## config.mk

```make
export PLATFORM = asap7
export DESIGN_NAME = mp_add_ctrl
export DESIGN_NICKNAME = d
export VERILOG_FILES = /design/src/rtl/mp_add_pkg.sv /design/src/rtl/mp_word_adder.sv /design/src/rtl/mp_add_ctrl.sv
export SDC_FILE = /design/constraint.sdc
export NUM_CORES = 1
export LEC_CHECK = 0
export BUFFER_PORTS_ARGS = -buffer_cell BUFx2_ASAP7_75t_R
export CORE_MARGIN = 2
export CORE_UTILIZATION = 58
export CORNER = WC
export CTS_CLUSTER_SIZE = 28
export DETAILED_ROUTE_END_ITERATION = 16
export PLACE_DENSITY = 0.8
export SETUP_SLACK_MARGIN = 15.0
export SYNTH_ARGS = -nofsm -noshare
export SYNTH_HDL_FRONTEND = slang
export SYNTH_HIERARCHICAL = 1
export SYNTH_MINIMUM_KEEP_SIZE = 0
export SYNTH_SLANG_ARGS = --single-unit
```

## constraint.sdc

```tcl
# times in ps, capacitances in fF
create_clock -name clk -period 1670 [get_ports clk]
set_input_delay 334 -clock clk [delete_from_list [all_inputs] [get_ports clk]]
set_output_delay 334 -clock clk [all_outputs]
set_load 3 [all_outputs]
```

## src/rtl/mp_add_pkg.sv

```systemverilog
// Shared types and defaults for the multi-precision add/subtract sequencer.
package mp_add_pkg;

    typedef enum logic [1:0] {
        IDLE,
        RUN,
        DONE
    } state_e;

    localparam int unsigned WORD_W_DEF    = 16;
    localparam int unsigned NUM_WORDS_DEF = 4;

    // Width of the word index; at least one bit.
    function automatic int unsigned idx_width(input int unsigned n);
        return (n > 1) ? $clog2(n) : 1;
    endfunction

endpackage

```

## src/rtl/mp_word_adder.sv

```systemverilog
// Combinational WORD_W-bit ripple adder slice with carry-in/carry-out and the
// carry into the MSB (used for signed-overflow detection).
module mp_word_adder #(
    parameter int unsigned WORD_W = 16
) (
    input  logic [WORD_W-1:0] a_i,
    input  logic [WORD_W-1:0] b_i,
    input  logic              cin_i,
    output logic [WORD_W-1:0] sum_o,
    output logic              cout_o,
    output logic              c_msb_o
);

    logic [WORD_W:0] carry;

    // Bit-level ripple chain.
    always_comb begin
        carry    = '0;
        sum_o    = '0;
        carry[0] = cin_i;
        for (int i = 0; i < WORD_W; i++) begin
            sum_o[i]     = a_i[i] ^ b_i[i] ^ carry[i];
            carry[i + 1] = (a_i[i] & b_i[i]) | (carry[i] & (a_i[i] ^ b_i[i]));
        end
        cout_o  = carry[WORD_W];
        c_msb_o = carry[WORD_W-1];
    end

endmodule

```

## src/rtl/mp_add_ctrl.sv

```systemverilog
// Multi-precision add/subtract sequencer: walks one shared WORD_W-bit slice over
// NUM_WORDS words, LSW first, chaining the carry through a register.
// Optional feature: define MP_ADD_OVF_EN to enable signed-overflow output.
module mp_add_ctrl
    import mp_add_pkg::*;
#(
    parameter int unsigned WORD_W    = WORD_W_DEF,
    parameter int unsigned NUM_WORDS = NUM_WORDS_DEF
) (
    input  logic                          clk,
    input  logic                          rst_n,
    input  logic                          in_valid,
    output logic                          in_ready,
    input  logic [WORD_W*NUM_WORDS-1:0]   in_a,
    input  logic [WORD_W*NUM_WORDS-1:0]   in_b,
    input  logic                          in_sub,
    input  logic                          in_cin,
    output logic                          out_valid,
    input  logic                          out_ready,
    output logic [WORD_W*NUM_WORDS-1:0]   out_sum,
    output logic                          out_cout,
    output logic                          out_ovf
);

    localparam int unsigned N     = WORD_W * NUM_WORDS;
    localparam int unsigned IDX_W = idx_width(NUM_WORDS);
    localparam logic [IDX_W-1:0] LAST_IDX = IDX_W'(NUM_WORDS - 1);

    state_e           state_q, state_d;
    logic [IDX_W-1:0] idx_q, idx_d;
    logic             carry_q, carry_d;
    logic [N-1:0]     a_q, a_d;
    logic [N-1:0]     b_q, b_d;
    logic [N-1:0]     sum_q, sum_d;

    logic [WORD_W-1:0] slice_a, slice_b, slice_sum;
    logic              slice_cout, slice_cmsb;

    assign slice_a = a_q[idx_q*WORD_W +: WORD_W];
    assign slice_b = b_q[idx_q*WORD_W +: WORD_W];

    // Single shared slice; word-to-word carry only via carry_q.
    mp_word_adder #(
        .WORD_W (WORD_W)
    ) u_slice (
        .a_i     (slice_a),
        .b_i     (slice_b),
        .cin_i   (carry_q),
        .sum_o   (slice_sum),
        .cout_o  (slice_cout),
        .c_msb_o (slice_cmsb)
    );

    // Next-state logic for the sequencer and its datapath registers.
    always_comb begin
        state_d = state_q;
        idx_d   = idx_q;
        carry_d = carry_q;
        a_d     = a_q;
        b_d     = b_q;
        sum_d   = sum_q;
        unique case (state_q)
            IDLE: begin
                if (in_valid) begin
                    // Subtract as A + ~B + 1.
                    a_d     = in_a;
                    b_d     = in_b ^ {N{in_sub}};
                    carry_d = in_sub | in_cin;
                    idx_d   = '0;
                    state_d = RUN;
                end
            end
            RUN: begin
                sum_d[idx_q*WORD_W +: WORD_W] = slice_sum;
                carry_d = slice_cout;
                if (idx_q == LAST_IDX) begin
                    idx_d   = '0;
                    state_d = DONE;
                end else begin
                    idx_d = idx_q + 1'b1;
                end
            end
            DONE: begin
                if (out_ready) begin
                    state_d = IDLE;
                end
            end
            default: state_d = IDLE;
        endcase
    end

    // State and datapath registers.
    always_ff @(posedge clk or negedge rst_n) begin
        if (!rst_n) begin
            state_q <= IDLE;
            idx_q   <= '0;
            carry_q <= 1'b0;
            a_q     <= '0;
            b_q     <= '0;
            sum_q   <= '0;
        end else begin
            state_q <= state_d;
            idx_q   <= idx_d;
            carry_q <= carry_d;
            a_q     <= a_d;
            b_q     <= b_d;
            sum_q   <= sum_d;
        end
    end

    assign in_ready  = (state_q == IDLE);
    assign out_valid = (state_q == DONE);
    assign out_sum   = sum_q;
    // After the last word carry_q holds the top-word carry-out until the next accept.
    assign out_cout  = carry_q;

`ifdef MP_ADD_OVF_EN
    logic ovf_q, ovf_d;

    // Capture signed overflow from the top word in the last RUN cycle.
    always_comb begin
        ovf_d = ovf_q;
        if (state_q == RUN && idx_q == LAST_IDX) begin
            ovf_d = slice_cmsb ^ slice_cout;
        end
    end

    // Overflow flag register.
    always_ff @(posedge clk or negedge rst_n) begin
        if (!rst_n) begin
            ovf_q <= 1'b0;
        end else begin
            ovf_q <= ovf_d;
        end
    end

    assign out_ovf = ovf_q;
`else
    logic unused_cmsb;
    assign unused_cmsb = slice_cmsb;
    assign out_ovf     = 1'b0;
`endif

endmodule
```

* Word level (Yosys, flattened, before mapping)
Cells that the tools add are included.
W data, S select, Z words.
** Word-level totals
- Word-level logic and storage cells :: 115
- Bits in writable memories :: 0
- Latch bits :: 0
- Bits of input ports :: 134
- ROM bits :: 0
- Output and inout port bits :: 68
- Memories kept :: 0
- Register bits :: 197
** Operators by class
- Multiply operators :: 0
- Div/mod/pow operators :: 0
- Order comparisons :: 0
- Bitwise gates (word level) :: 82
- Shifts and indexed selects :: 4
- Multiplexer cells :: 10
- Equal/unequal tests :: 6
- Reductions and logical operators :: 5
- $add $sub $neg :: 2
** Operators by type and width (count)
- $shiftx A64 B7 Y16 :: 2
- $bwmux W64 :: 1
- $shift A16 B34 Y64 const A :: 1
- $shiftx A16 B34 Y64 :: 1
- $xor A64 B64 Y64 :: 1
- $neg A6 Y34 :: 1
- $and A1 B1 Y1 :: 32
- $xor A1 B1 Y1 :: 32
- $or A1 B1 Y1 :: 17
- $mux W2 :: 5
- $pmux W2 S3 :: 1
- $eq A2 B2 Y1 const B :: 2
- $ne A2 B2 Y1 const B :: 2
- $pmux W2 S2 :: 1
- $reduce_and A2 Y1 :: 2
- $reduce_and A3 Y1 :: 1
- $add A2 B1 Y2 const B :: 1
- $eq A2 B1 Y1 const B :: 1
- $logic_not A2 Y1 :: 1
- $ne A2 B1 Y1 const B :: 1
- $pmux W1 S2 :: 1
- $reduce_bool A2 Y1 :: 1
- $mux W1 :: 1

* Logic depth before layout (Yosys ltp)
Gate-level depths: netlist (run 1).
- Depth after elaboration :: 35
- Mapped depth :: 40
- Mapped depth without buffers :: 37

* Hierarchy
The synthesis (run 1) kept the hierarchy.
** Modules (own cells, without submodules)
- mp_add_ctrl :: times used 1, area each 150.218 um2, seq. area each 74.679 um2, cells an instance 1034
- mp_word_adder :: times used 1, area each 5.599 um2, seq. area each 0.000 um2, cells an instance 48

* Worst setup path after synthesis (run 1)
OpenSTA, ideal clock, no wires.
- Path type :: register to register
- Start :: register idx_q[0]
- End :: register sum_q[63] (netlist: out_sum[63])
- Buffers on the path :: 3
- Arrival time :: 1428.6 ps
- Setup slack :: 206.5 ps
- Clock period less this slack :: 1463.5 ps
- Stages on the path, launching flop included :: 41
- Library setup time :: 34.9 ps
- Data required time :: 1635.1 ps
- Cells stage by stage :: DFFASRHQNx1 -> BUFx3 -> BUFx6f -> BUFx4f -> NOR2x1 -> AO21x1 -> AO21x1 -> FAx1 -> INVx3 -> FAx1 -> INVx3 -> FAx1 -> INVx3 -> FAx1 -> INVx3 -> FAx1 -> INVx3 -> FAx1 -> [5 not listed] -> FAx1 -> INVx3 -> FAx1 -> INVx3 -> FAx1 -> INVx3 -> FAx1 -> INVx3 -> FAx1 -> INVx3 -> FAx1 -> INVx3 -> FAx1 -> INVx3 -> FAx1 -> INVx3 -> AND2x2 -> AO21x1
** Between the ends
- Word-level cells in the longest chain between the ends :: 35
- Elaborated cells on any way between the ends :: 83
- Classes of those cells :: 1 x add/sub; 4 x shift; 1 x mux; 77 x bitwise
** RTL lines
- start, declared :: line mp_add_ctrl.sv:30 : logic [IDX_W-1:0] idx_q, idx_d;
- start signal, assigned :: line mp_add_ctrl.sv:103 : idx_q <= idx_d;
- $shiftx A64 B7 Y16 (*) :: line mp_add_ctrl.sv:40 : assign slice_b = b_q[idx_q*WORD_W +: WORD_W];
- via slice_b[0] :: line mp_add_ctrl.sv:36 : logic [WORD_W-1:0] slice_a, slice_b, slice_sum;
- $xor A1 B1 Y1 :: line mp_word_adder.sv:23 : carry[i + 1] = (a_i[i] & b_i[i]) | (carry[i] & (a_i[i] ^ b_i[i]));
- $and A1 B1 Y1 :: line mp_word_adder.sv:23
- $or A1 B1 Y1 (*) :: line mp_word_adder.sv:23
- $and A1 B1 Y1 (*) :: line mp_word_adder.sv:23
- $or A1 B1 Y1 (*) :: line mp_word_adder.sv:23
- $and A1 B1 Y1 (*) :: line mp_word_adder.sv:23
- [22 not listed]
- $or A1 B1 Y1 (*) :: line mp_word_adder.sv:23
- $and A1 B1 Y1 (*) :: line mp_word_adder.sv:23
- $or A1 B1 Y1 (*) :: line mp_word_adder.sv:23
- via slice_cmsb :: line mp_add_ctrl.sv:37 : logic slice_cout, slice_cmsb;
- $xor A1 B1 Y1 (*) :: line mp_word_adder.sv:22 : sum_o[i] = a_i[i] ^ b_i[i] ^ carry[i];
- via slice_sum[15] :: line mp_add_ctrl.sv:36
- $shiftx A16 B34 Y64 (*) :: line mp_add_ctrl.sv:74 : sum_d[idx_q*WORD_W +: WORD_W] = slice_sum;
- $bwmux W64 (*) :: line mp_add_ctrl.sv:74
- end signal, assigned :: line mp_add_ctrl.sv:107 : sum_q <= sum_d;
- end, declared :: line mp_add_ctrl.sv:34 : logic [N-1:0] sum_q, sum_d;
Mark *: on every way through the listed nets, which the timed path passes. The rest lies on a longest branch.
A chain may end at the register's enable or synchronous reset.

* Worst setup path in the final report (run 1)
- Start :: register idx_q[0]
- End :: register sum_q[63] (netlist: out_sum[63])
** Between the ends
- Elaborated cells on any way between the ends :: 83
- Classes of those cells :: 1 x add/sub; 4 x shift; 1 x mux; 77 x bitwise
** RTL lines (line)
- $shiftx A64 B7 Y16 (*) :: mp_add_ctrl.sv:40
- via slice_b[1] :: mp_add_ctrl.sv:36
- $xor A1 B1 Y1 :: mp_word_adder.sv:23
- $and A1 B1 Y1 :: mp_word_adder.sv:23
- $or A1 B1 Y1 (*) :: mp_word_adder.sv:23
- $and A1 B1 Y1 (*) :: mp_word_adder.sv:23
- $or A1 B1 Y1 (*) :: mp_word_adder.sv:23
- $and A1 B1 Y1 (*) :: mp_word_adder.sv:23
- [20 not listed]
- $or A1 B1 Y1 (*) :: mp_word_adder.sv:23
- $and A1 B1 Y1 (*) :: mp_word_adder.sv:23
- $or A1 B1 Y1 (*) :: mp_word_adder.sv:23
- via slice_cmsb :: mp_add_ctrl.sv:37
- $xor A1 B1 Y1 (*) :: mp_word_adder.sv:22
- via slice_sum[15] :: mp_add_ctrl.sv:36
- $shiftx A16 B34 Y64 (*) :: mp_add_ctrl.sv:74
- $bwmux W64 (*) :: mp_add_ctrl.sv:74
Marked as above.

==> impl_metrics.tcl, run 1 <==
set metrics [dict create \
    outcome "complete, no violations" \
    clk_path_buf_depth 2 \
    r2r_slack_ps 133 \
    synth.most_common_cell "DFFASRHQNx1" \
    ys_warn_count 33 \
    start_util 0.590 \
    reg2reg_depth 36 \
    final_cells 1569 \
    cp-start-kind "flop" \
    synth_common_cells "DFFASRHQNx1, AO21x1, INVx1" \
    seq_area_um2 74.7 \
    setup_viol 0 \
    grt_pass1_wl_um 5070 \
    power.leakage_nw 1640 \
    synthTopCellsByArea "DFFASRHQNx1, AO21x1, NOR2x1" \
    fin_skew_ps 9.82 \
    fin_setup_tns_ps 0 \
    timing.rr.start "idx_q[0]$_DFFE_PN0P_" \
    detail_route.iter0.violations 439 \
    min_from "out_cout$_DFFE_PN0P_" \
    dp_hpwl_um 2510 \
    whs_path_depth 1 \
    cts_root_buffer "BUFx4" \
    routedWlPerCell_um 2.09 \
    place_inst 1538 \
    synth_cell_type_count 33 \
    dp_slack_ps 138 \
    synth.largest_area_cell "DFFASRHQNx1" \
    die_y_um 20.4 \
    syn_inst 1082 \
    h-tree-depth 4 \
    grt_use_total 0.0949 \
    gp_congestion 0.562 \
    hold_path.class "reg2reg" \
    overflow 0 \
    drc 0 \
    min_to "out_cout$_DFFE_PN0P_" \
    cp_slowest_cell "DFFASRHQNx1" \
    crit_type "reg2reg" \
    relSlewSlack 0.0922 \
    fin_ws_ps 133 \
    holdBufCountCts 0 \
    r2r-end "out_sum[63]$_DFFE_PN0P_" \
    cts-resized-gates 0 \
    clock-sinks 197 \
    required_ps 1764 \
    critPathCaptureType "flop" \
    drtPass1Iterations 4 \
    ys_seq_elements 197 \
    period_minus_slack_ps 1537 \
    p_total_mw 0.732 \
    drv_cap 0 \
    synth-async-reset-ratio 1.00 \
    dieArea_um2 416 \
    ir_worst_vdd_mv 2.41 \
    insertion_delay_ps 129 \
    ant_nets 0 \
    postPlaceCellArea_um2 177 \
    drive_above_1_share 0.349 \
    io_pins 202 \
    core_um2 264 \
    fin_crit_sh 0.921 \
    worstPathMaxFanout 40 \
    worst_pin_slew_ps 290 \
    syn-cell-area_um2 156 \
    antenna-diode-count 0 \
    cp_top_family "adder cells" \
    area_growth_pct 16.9 \
    vias_per_cell 6.63 \
    path_clk_slew_ps 27 \
    wl_um 3290 \
    ys.flop_type "DFFASRHQNx1" \
    rsz0062_at_grt "false" \
    avgSynthCellArea_um2 0.144 \
    num_rows 60 \
    synth.yosys.seq_area_share 0.479 \
    fillers 1434 \
    synth_top_area_share 0.479 \
    fmax_mhz 650 \
    max_stage_delay_ps 145 \
    post-cts-setup-buffers 0 \
    die-width_um 20.4 \
    slew_viol_final 0 \
    port_buffers 200 \
    fin_area_um2 182 \
    finalHoldViolCount 0 \
    grt_max_degree 101 \
    cts_made_buffers 17 \
    finalNetCount 1587 \
    cts_tree "built" \
    vias 10400 \
    critPathBufInv 16 \
    power_density_mw_per_mm2 4020 \
    worstPathArrival_ps 1631 \
    grt_pass1_vias 9336 \
    multi_input_area_um2 65.7 \
]
==> registers in the layout, summed over array words and instances, names as in the netlist <==
name / flops
out_sum: 64
b_q: 64
state_q: 2
idx_q: 2
out_cout: 1
a_q: 64
==> routing by layer <==
layer / vias up / routed length [um] / track usage
M3: 813 / 1470 / 0.173
M7: - / 0 / 0
M6: 0 / 0 / 0
M5: 2 / 190 / 0.0355
M1: 3840 / - / -
M4: 119 / 478 / 0.0347
M2: 5635 / 1150 / 0.228
==> logic make-up after synthesis <==
kind of cell,Yosys count,synth area share
compound gates,296,0.181
simple gates,271,0.154
buf+inv,236,0.0985
flops,197,0.479
xor+xnor,64,0.0659
fa+ha+maj,16,0.0210
other cells,2,0.000561
==> worst max-delay path by stage <==
stage,start,end,depth (start not counted)
after global placement,idx_q[1]$_DFFE_PN0P_,out_sum[63]$_DFFE_PN0P_,37
after CTS,idx_q[0]$_DFFE_PN0P_,out_sum[63]$_DFFE_PN0P_,36
after floorplan,idx_q[0]$_DFFE_PN0P_,out_sum[63]$_DFFE_PN0P_,40
after global routing,idx_q[0]$_DFFE_PN0P_,out_sum[63]$_DFFE_PN0P_,36
final,idx_q[0]$_DFFE_PN0P_,out_sum[63]$_DFFE_PN0P_,36
after detailed placement,idx_q[1]$_DFFE_PN0P_,out_sum[63]$_DFFE_PN0P_,37
==> power breakdown <==
part / switching [mW] / leakage, nW / internal [mW]
Sequential: 0.0347 / 477 / 0.191
Clock: 0.0428 / 94.3 / 0.0374
Combinational: 0.236 / 1060 / 0.189
Total: 0.314 / 1640 / 0.417
==> layout by cell type, fill, tap and decap left out, drive strengths merged <==
cell type / Yosys / routed
XNOR2: 32 / 32
AND3: 3 / 3
CKINVDC: 0 / 4
OA21: 66 / 66
OR2: 1 / 1
DFFASRHQN: 197 / 197
INV: 165 / 175
OA211: 33 / 33
AND4: 2 / 2
XOR2: 32 / 32
NOR2: 113 / 113
OAI21: 1 / 1
OAI22: 2 / 2
BUF: 71 / 228
OR3: 2 / 2
NAND2: 99 / 99
AOI21: 1 / 1
TIELO: 1 / 1
TIEHI: 1 / 197
FA: 16 / 16
AO21: 193 / 193
AND2: 50 / 50
OR4: 1 / 1
==> final cells by class <==
| type | instances | area share |
|---|---|---|
| sequential | 197 | 0.410 |
| multi-input combinational | 647 | 0.361 |
| timing repair buffer | 211 | 0.0865 |
| tie | 198 | 0.0475 |
| inverter | 165 | 0.0451 |
| tap | 120 | 0.0192 |
| clock buffer | 17 | 0.0185 |
| clock inverter | 14 | 0.0126 |
==> through the flow <==
stage	hold WS (ps)	util
2_1_floorplan	79.6	-
5_1_grt	91.6	0.690
3_3_place_gp	88.1	0.668
4_1_cts	87.6	0.690
3_5_place_dp	86.2	0.668
6_report	88.2	0.690
(Power assumes the default switching activity.)
==> run 2: changes to the inputs <==
--- a/config.mk
+++ b/config.mk
@@ -5,6 +5,7 @@
 export SDC_FILE = /design/constraint.sdc
 export NUM_CORES = 1
 export LEC_CHECK = 0
+export ABC_AREA = 1
 export BUFFER_PORTS_ARGS = -buffer_cell BUFx2_ASAP7_75t_R
 export CORE_MARGIN = 2
 export CORE_UTILIZATION = 58
==> run 2 against run 1 <==
Against the previous run: via count fell by 0.86%; routed wire length fell by 0.18%; area after synthesis up 3.0%; global-route usage fell by 0.17 points; cell area increased by 3.5%; clock skew up 1.4 ps.
==> impl_metrics.tcl, run 2 <==
set metrics [dict create \
    grt_max_degree 90 \
    fin_crit_sh 0.923 \
    crit_type "reg2reg" \
    vias 10300 \
    clk_path_buf_depth 2 \
    relSlewSlack 0.163 \
    synth.yosys.seq_area_share 0.465 \
    ys_seq_elements 197 \
    finalNetCount 1616 \
    m4WireLength_um 423 \
    fillers 1409 \
    dp_hpwl_um 2640 \
    final_cell_mix "INVx1, BUFx2, DFFASRHQNx1, TIEHIx1, NAND2x1" \
    holdBufCountCts 0 \
    finalHoldViolCount 0 \
    critPathCaptureType "flop" \
    required_ps 1757 \
    drv_cap 0 \
    multi_input_area_um2 67.9 \
    synth-async-reset-ratio 1.00 \
    whs_path_depth 1 \
    outcome "complete, no violations" \
    rsz0062_at_grt "false" \
    seq_area_um2 74.7 \
    fin_area_um2 188 \
    drtPass1Iterations 4 \
    r2r_slack_ps 128 \
    cts_made_buffers 17 \
    clock-sinks 197 \
    cts_tree "built" \
    synth.largest_area_cell "DFFASRHQNx1" \
    min_from "a_q[5]$_DFFE_PN0P_" \
    period_minus_slack_ps 1542 \
    detail_route.iter0.violations 286 \
    die-width_um 20.6 \
    cp_slowest_cell "DFFASRHQNx1" \
    fin_setup_tns_ps 0 \
    worst_pin_slew_ps 268 \
    synth_cell_type_count 24 \
    ant_nets 0 \
    ys.flop_type "DFFASRHQNx1" \
    cp-start-kind "flop" \
    critPathBufInv 18 \
    overflow 0 \
    grt_pass1_vias 9342 \
    synth_top_area_share 0.465 \
    syn-cell-area_um2 160 \
    timing.rr.start "idx_q[1]$_DFFE_PN0P_" \
    post-cts-setup-buffers 0 \
    ys_warn_count 33 \
    hold_path.class "reg2reg" \
    worstPathArrival_ps 1629 \
    antenna-diode-count 0 \
    port_buffers 200 \
    start_util 0.588 \
    grt_pass1_wl_um 5130 \
    dieArea_um2 426 \
    die_y_um 20.6 \
    wl_m2_um 1140 \
    fin_util 0.690 \
    worstPathMaxFanout 19 \
    wl_m3_um 1560 \
    setup_viol 0 \
    avgSynthCellArea_um2 0.146 \
    routedWlPerCell_um 2.05 \
    cp_top_family "adder cells" \
    insertion_delay_ps 128 \
    cts-resized-gates 0 \
    h-tree-depth 4 \
    hold_ws_ps 82.0 \
    drive_above_1_share 0.240 \
    area_growth_pct 17.5 \
    synthTopCellsByArea "DFFASRHQNx1, OAI21x1, NAND2x1" \
    min_to "a_q[5]$_DFFE_PN0P_" \
    slew_viol_final 0 \
    postPlaceCellArea_um2 183 \
    vias_per_cell 6.45 \
    path_clk_slew_ps 29 \
    max_stage_delay_ps 134 \
    syn_inst 1097 \
    gp_congestion 0.574 \
    io_pins 202 \
    r2r-end "out_sum[63]$_DFFE_PN0P_" \
    final_common_cell "INVx1" \
    synth.most_common_cell "INVx1" \
    wl_um 3280 \
    drc 0 \
    fmax_mhz 649 \
    cts_root_buffer "BUFx4" \
    synth_common_cells "INVx1, DFFASRHQNx1, NAND2x1" \
    num_rows 61 \
    grt_use_total 0.0932 \
    core_um2 273 \
    fin_skew_ps 11.2 \
    reg2reg_depth 38 \
]
[run 2: worst reg2reg max path, delay by kind of cell (launching register included)]
| kind | cells | stage delay [ps] |
|---|---|---|
| AOI/OAI and AO/OA | 2 | 70 |
| adders and majority gates | 16 | 795 |
| buffers and inverters | 18 | 402 |
| DFF | 1 | 134 |
| and+or+nand+nor | 2 | 102 |
[run 2: worst max-delay path by stage]
stage	start	endpoint	slack (ps)	cells past startpoint
global route	idx_q[1]$_DFFE_PN0P_	out_sum[63]$_DFFE_PN0P_	66	38
CTS	idx_q[1]$_DFFE_PN0P_	out_sum[63]$_DFFE_PN0P_	125	38
detailed placement	idx_q[1]$_DFFE_PN0P_	out_sum[63]$_DFFE_PN0P_	133	38
finish	idx_q[1]$_DFFE_PN0P_	out_sum[63]$_DFFE_PN0P_	128	38
floorplan	idx_q[1]$_DFFE_PN0P_	out_sum[15]$_DFFE_PN0P_	214	40
global placement	idx_q[1]$_DFFE_PN0P_	out_sum[63]$_DFFE_PN0P_	156	38
[run 2: through the flow]
stage,worst slack (ps),std cells
after floorplan,214,1293
after global placement,156,1569
after detailed placement,133,1569
after CTS,125,1601
after global routing,65.5,1601
final,128,1601
[run 2: cell families (layout without fill, tap and decap cells)]
group,after synthesis,in the layout,synth area share
simple gates,244,244,0.137
buf+inv,312,498,0.111
fa+ha+maj,16,16,0.0204
compound gates,262,262,0.202
flops,197,197,0.465
other cells,2,198,0.000545
xor+xnor,64,64,0.0640
[run 2: final cells by class]
type                       instances  share of cell area
inverter                         250              0.0630
sequential                       197               0.396
tie                              198              0.0459
tap                              122              0.0189
clock inverter                    13              0.0117
multi-input combinational        586               0.360
clock buffer                      19              0.0186
timing repair buffer             216              0.0853
[run 2: routing by layer]
| layer | vias up | part of all wire | GRT usage |
|---|---|---|---|
| M7 | - | 0 | 0 |
| M6 | 0 | 0 | 0 |
| M5 | 2 | 0.048 | 0.0313 |
| M4 | 131 | 0.13 | 0.0308 |
| M3 | 737 | 0.48 | 0.177 |
| M2 | 5623 | 0.35 | 0.221 |
| M1 | 3827 | - | - |
Power of run 2 is left out: the tool's default activity adds up to more than one toggle a clock period on the data nets, which glitch-free logic cannot reach.
==> run 3: changes to the inputs <==
--- a/config.mk
+++ b/config.mk
@@ -6,7 +6,7 @@
 export NUM_CORES = 1
 export LEC_CHECK = 0
 export ABC_AREA = 1
-export BUFFER_PORTS_ARGS = -buffer_cell BUFx2_ASAP7_75t_R
+export BUFFER_PORTS_ARGS = -buffer_cell BUFx4_ASAP7_75t_R
 export CORE_MARGIN = 2
 export CORE_UTILIZATION = 58
 export CORNER = WC
==> run 3 against run 2 <==
Against the previous run: utilization rose by 2.2 points; routed wire length is 1.1% lower; first-iteration DRC count is 22% higher; setup slack improved by 23 ps; flip-flop and latch count did not move; global-route usage is essentially flat; die area unchanged; non-clock buffer count grew 1; clock skew is essentially flat; register-to-register slack gained 23 ps; final cell count is essentially flat.
==> impl_metrics.tcl, run 3 (synthesis results as in run 2) <==
set metrics [dict create \
    outcome "complete, no violations" \
    die-width_um 20.6 \
    dp_slack_ps 154 \
    finalHoldViolCount 0 \
    path_clk_slew_ps 29 \
    holdBufCountCts 0 \
    path_depth 37 \
    ant_nets 0 \
    wl_um 3250 \
    finalNetCount 1617 \
    fin_ws_ps 152 \
    cp_slowest_cell "DFFASRHQNx1" \
    drtPass1Iterations 3 \
    grt_pass1_wl_um 5140 \
    drv_cap 0 \
    slew_viol_final 0 \
    cts_root_buffer "BUFx4" \
    drc 0 \
    period_minus_slack_ps 1518 \
    post-cts-setup-buffers 0 \
    fmax_mhz 659 \
    final_cells 1602 \
    final_common_cell "INVx1" \
    hold_ws_ps 81.3 \
    grt_pass1_vias 9520 \
    setup_viol 0 \
    cts-resized-gates 0 \
    wl_m2_um 1150 \
    grt_use_total 0.0929 \
    port_buffers 200 \
    hold_path.class "reg2reg" \
    rsz0062_at_grt "false" \
    detail_route.iter0.violations 349 \
    cp_top_family "adder cells" \
    cp-start-kind "flop" \
    h-tree-depth 4 \
    start_util 0.588 \
    critPathBufInv 17 \
    relSlewSlack 0.112 \
    reg2reg_depth 37 \
    vias 10300 \
    fin_crit_sh 0.909 \
    gp_congestion 0.569 \
    dp_hpwl_um 2610 \
    worstPathMaxFanout 16 \
    max_stage_delay_ps 136 \
    area_growth_pct 21.3 \
    overflow 0 \
    place_inst 1570 \
    clk_path_buf_depth 2 \
    num_rows 61 \
    wl_m3_um 1520 \
    vias_per_cell 6.44 \
    clock-sinks 197 \
    required_ps 1756 \
    critPathCaptureType "flop" \
    m4WireLength_um 410 \
    cts_made_buffers 17 \
    worst_pin_slew_ps 284 \
    die_y_um 20.6 \
    whs_path_depth 1 \
    routedWlPerCell_um 2.03 \
    cts_tree "built" \
    fin_skew_ps 11.2 \
    worstPathArrival_ps 1604 \
    io_pins 202 \
    fin_setup_tns_ps 0 \
    dieArea_um2 426 \
    grt_max_degree 89 \
    insertion_delay_ps 129 \
    crit_type "reg2reg" \
    final_cell_mix "INVx1, BUFx4, DFFASRHQNx1, TIEHIx1, NAND2x1" \
    core_um2 273 \
    antenna-diode-count 0 \
    drive_above_1_share 0.241 \
]
## run 3: cell count changes in the layout (fill, tap and decap cells not counted)
cell,delta
INVx6,+3
BUFx10,+2
INVx8,+2
CKINVDCx10,+1
BUFx3,-1
CKINVDCx8,-1
BUFx4,+199
BUFx2,-199
CKINVDCx6p67,-1
INVx5,-2
INVx4,-1
INVx3,-1
## run 3: worst reg2reg max path, delay by kind of cell, from the launching register on
| kind | cells | stage delay, ps |
|---|---|---|
| AOI/OAI and AO/OA | 2 | 72 |
| adders and majority gates | 16 | 792 |
| and+or+nand+nor | 2 | 124 |
| buffers and inverters | 17 | 356 |
| DFF | 1 | 136 |
## run 3: cell type report
class,count,area [um^2]
multi-input cells,586,67.9
well taps,122,3.56
inverters,250,11.9
clock inverters,13,2.16
flip-flops and latches,197,74.7
clock buffers,19,3.78
repair buffers,217,21.9
tie cells,198,8.66
fillers,1439,78.5
## run 3: layer usage
layer	up-vias	GRT usage	share of wire
M1	3830	-	-
M2	5653	0.214	0.35
M7	-	0	0
M4	132	0.0349	0.13
M6	0	0	0
M3	699	0.177	0.47
M5	2	0.0327	0.051
## run 3: metrics by stage
stage	area (um^2)	util
after floorplan	169	-
after global placement	189	0.691
after detailed placement	189	0.691
after CTS	195	0.713
after global routing	195	0.713
final	195	0.713
## run 3: path summary, 6_finish.rpt
| kind | to | start | slack (ps) |
|---|---|---|---|
| worst max-delay path | out_sum[15]$_DFFE_PN0P_ | idx_q[0]$_DFFE_PN0P_ | 152 |
| worst min-delay path | a_q[6]$_DFFE_PN0P_ | a_q[6]$_DFFE_PN0P_ | 81 |
| worst max register to register | out_sum[15]$_DFFE_PN0P_ | idx_q[0]$_DFFE_PN0P_ | 152 |
| worst min register to register | a_q[6]$_DFFE_PN0P_ | a_q[6]$_DFFE_PN0P_ | 81 |
| max in group asynchronous | a_q[42]$_DFFE_PN0P_ | rst_n | 1205 |
| min in group asynchronous | b_q[50]$_DFFE_PN0P_ | rst_n | 214 |
Power of run 3 is left out for the same reason.
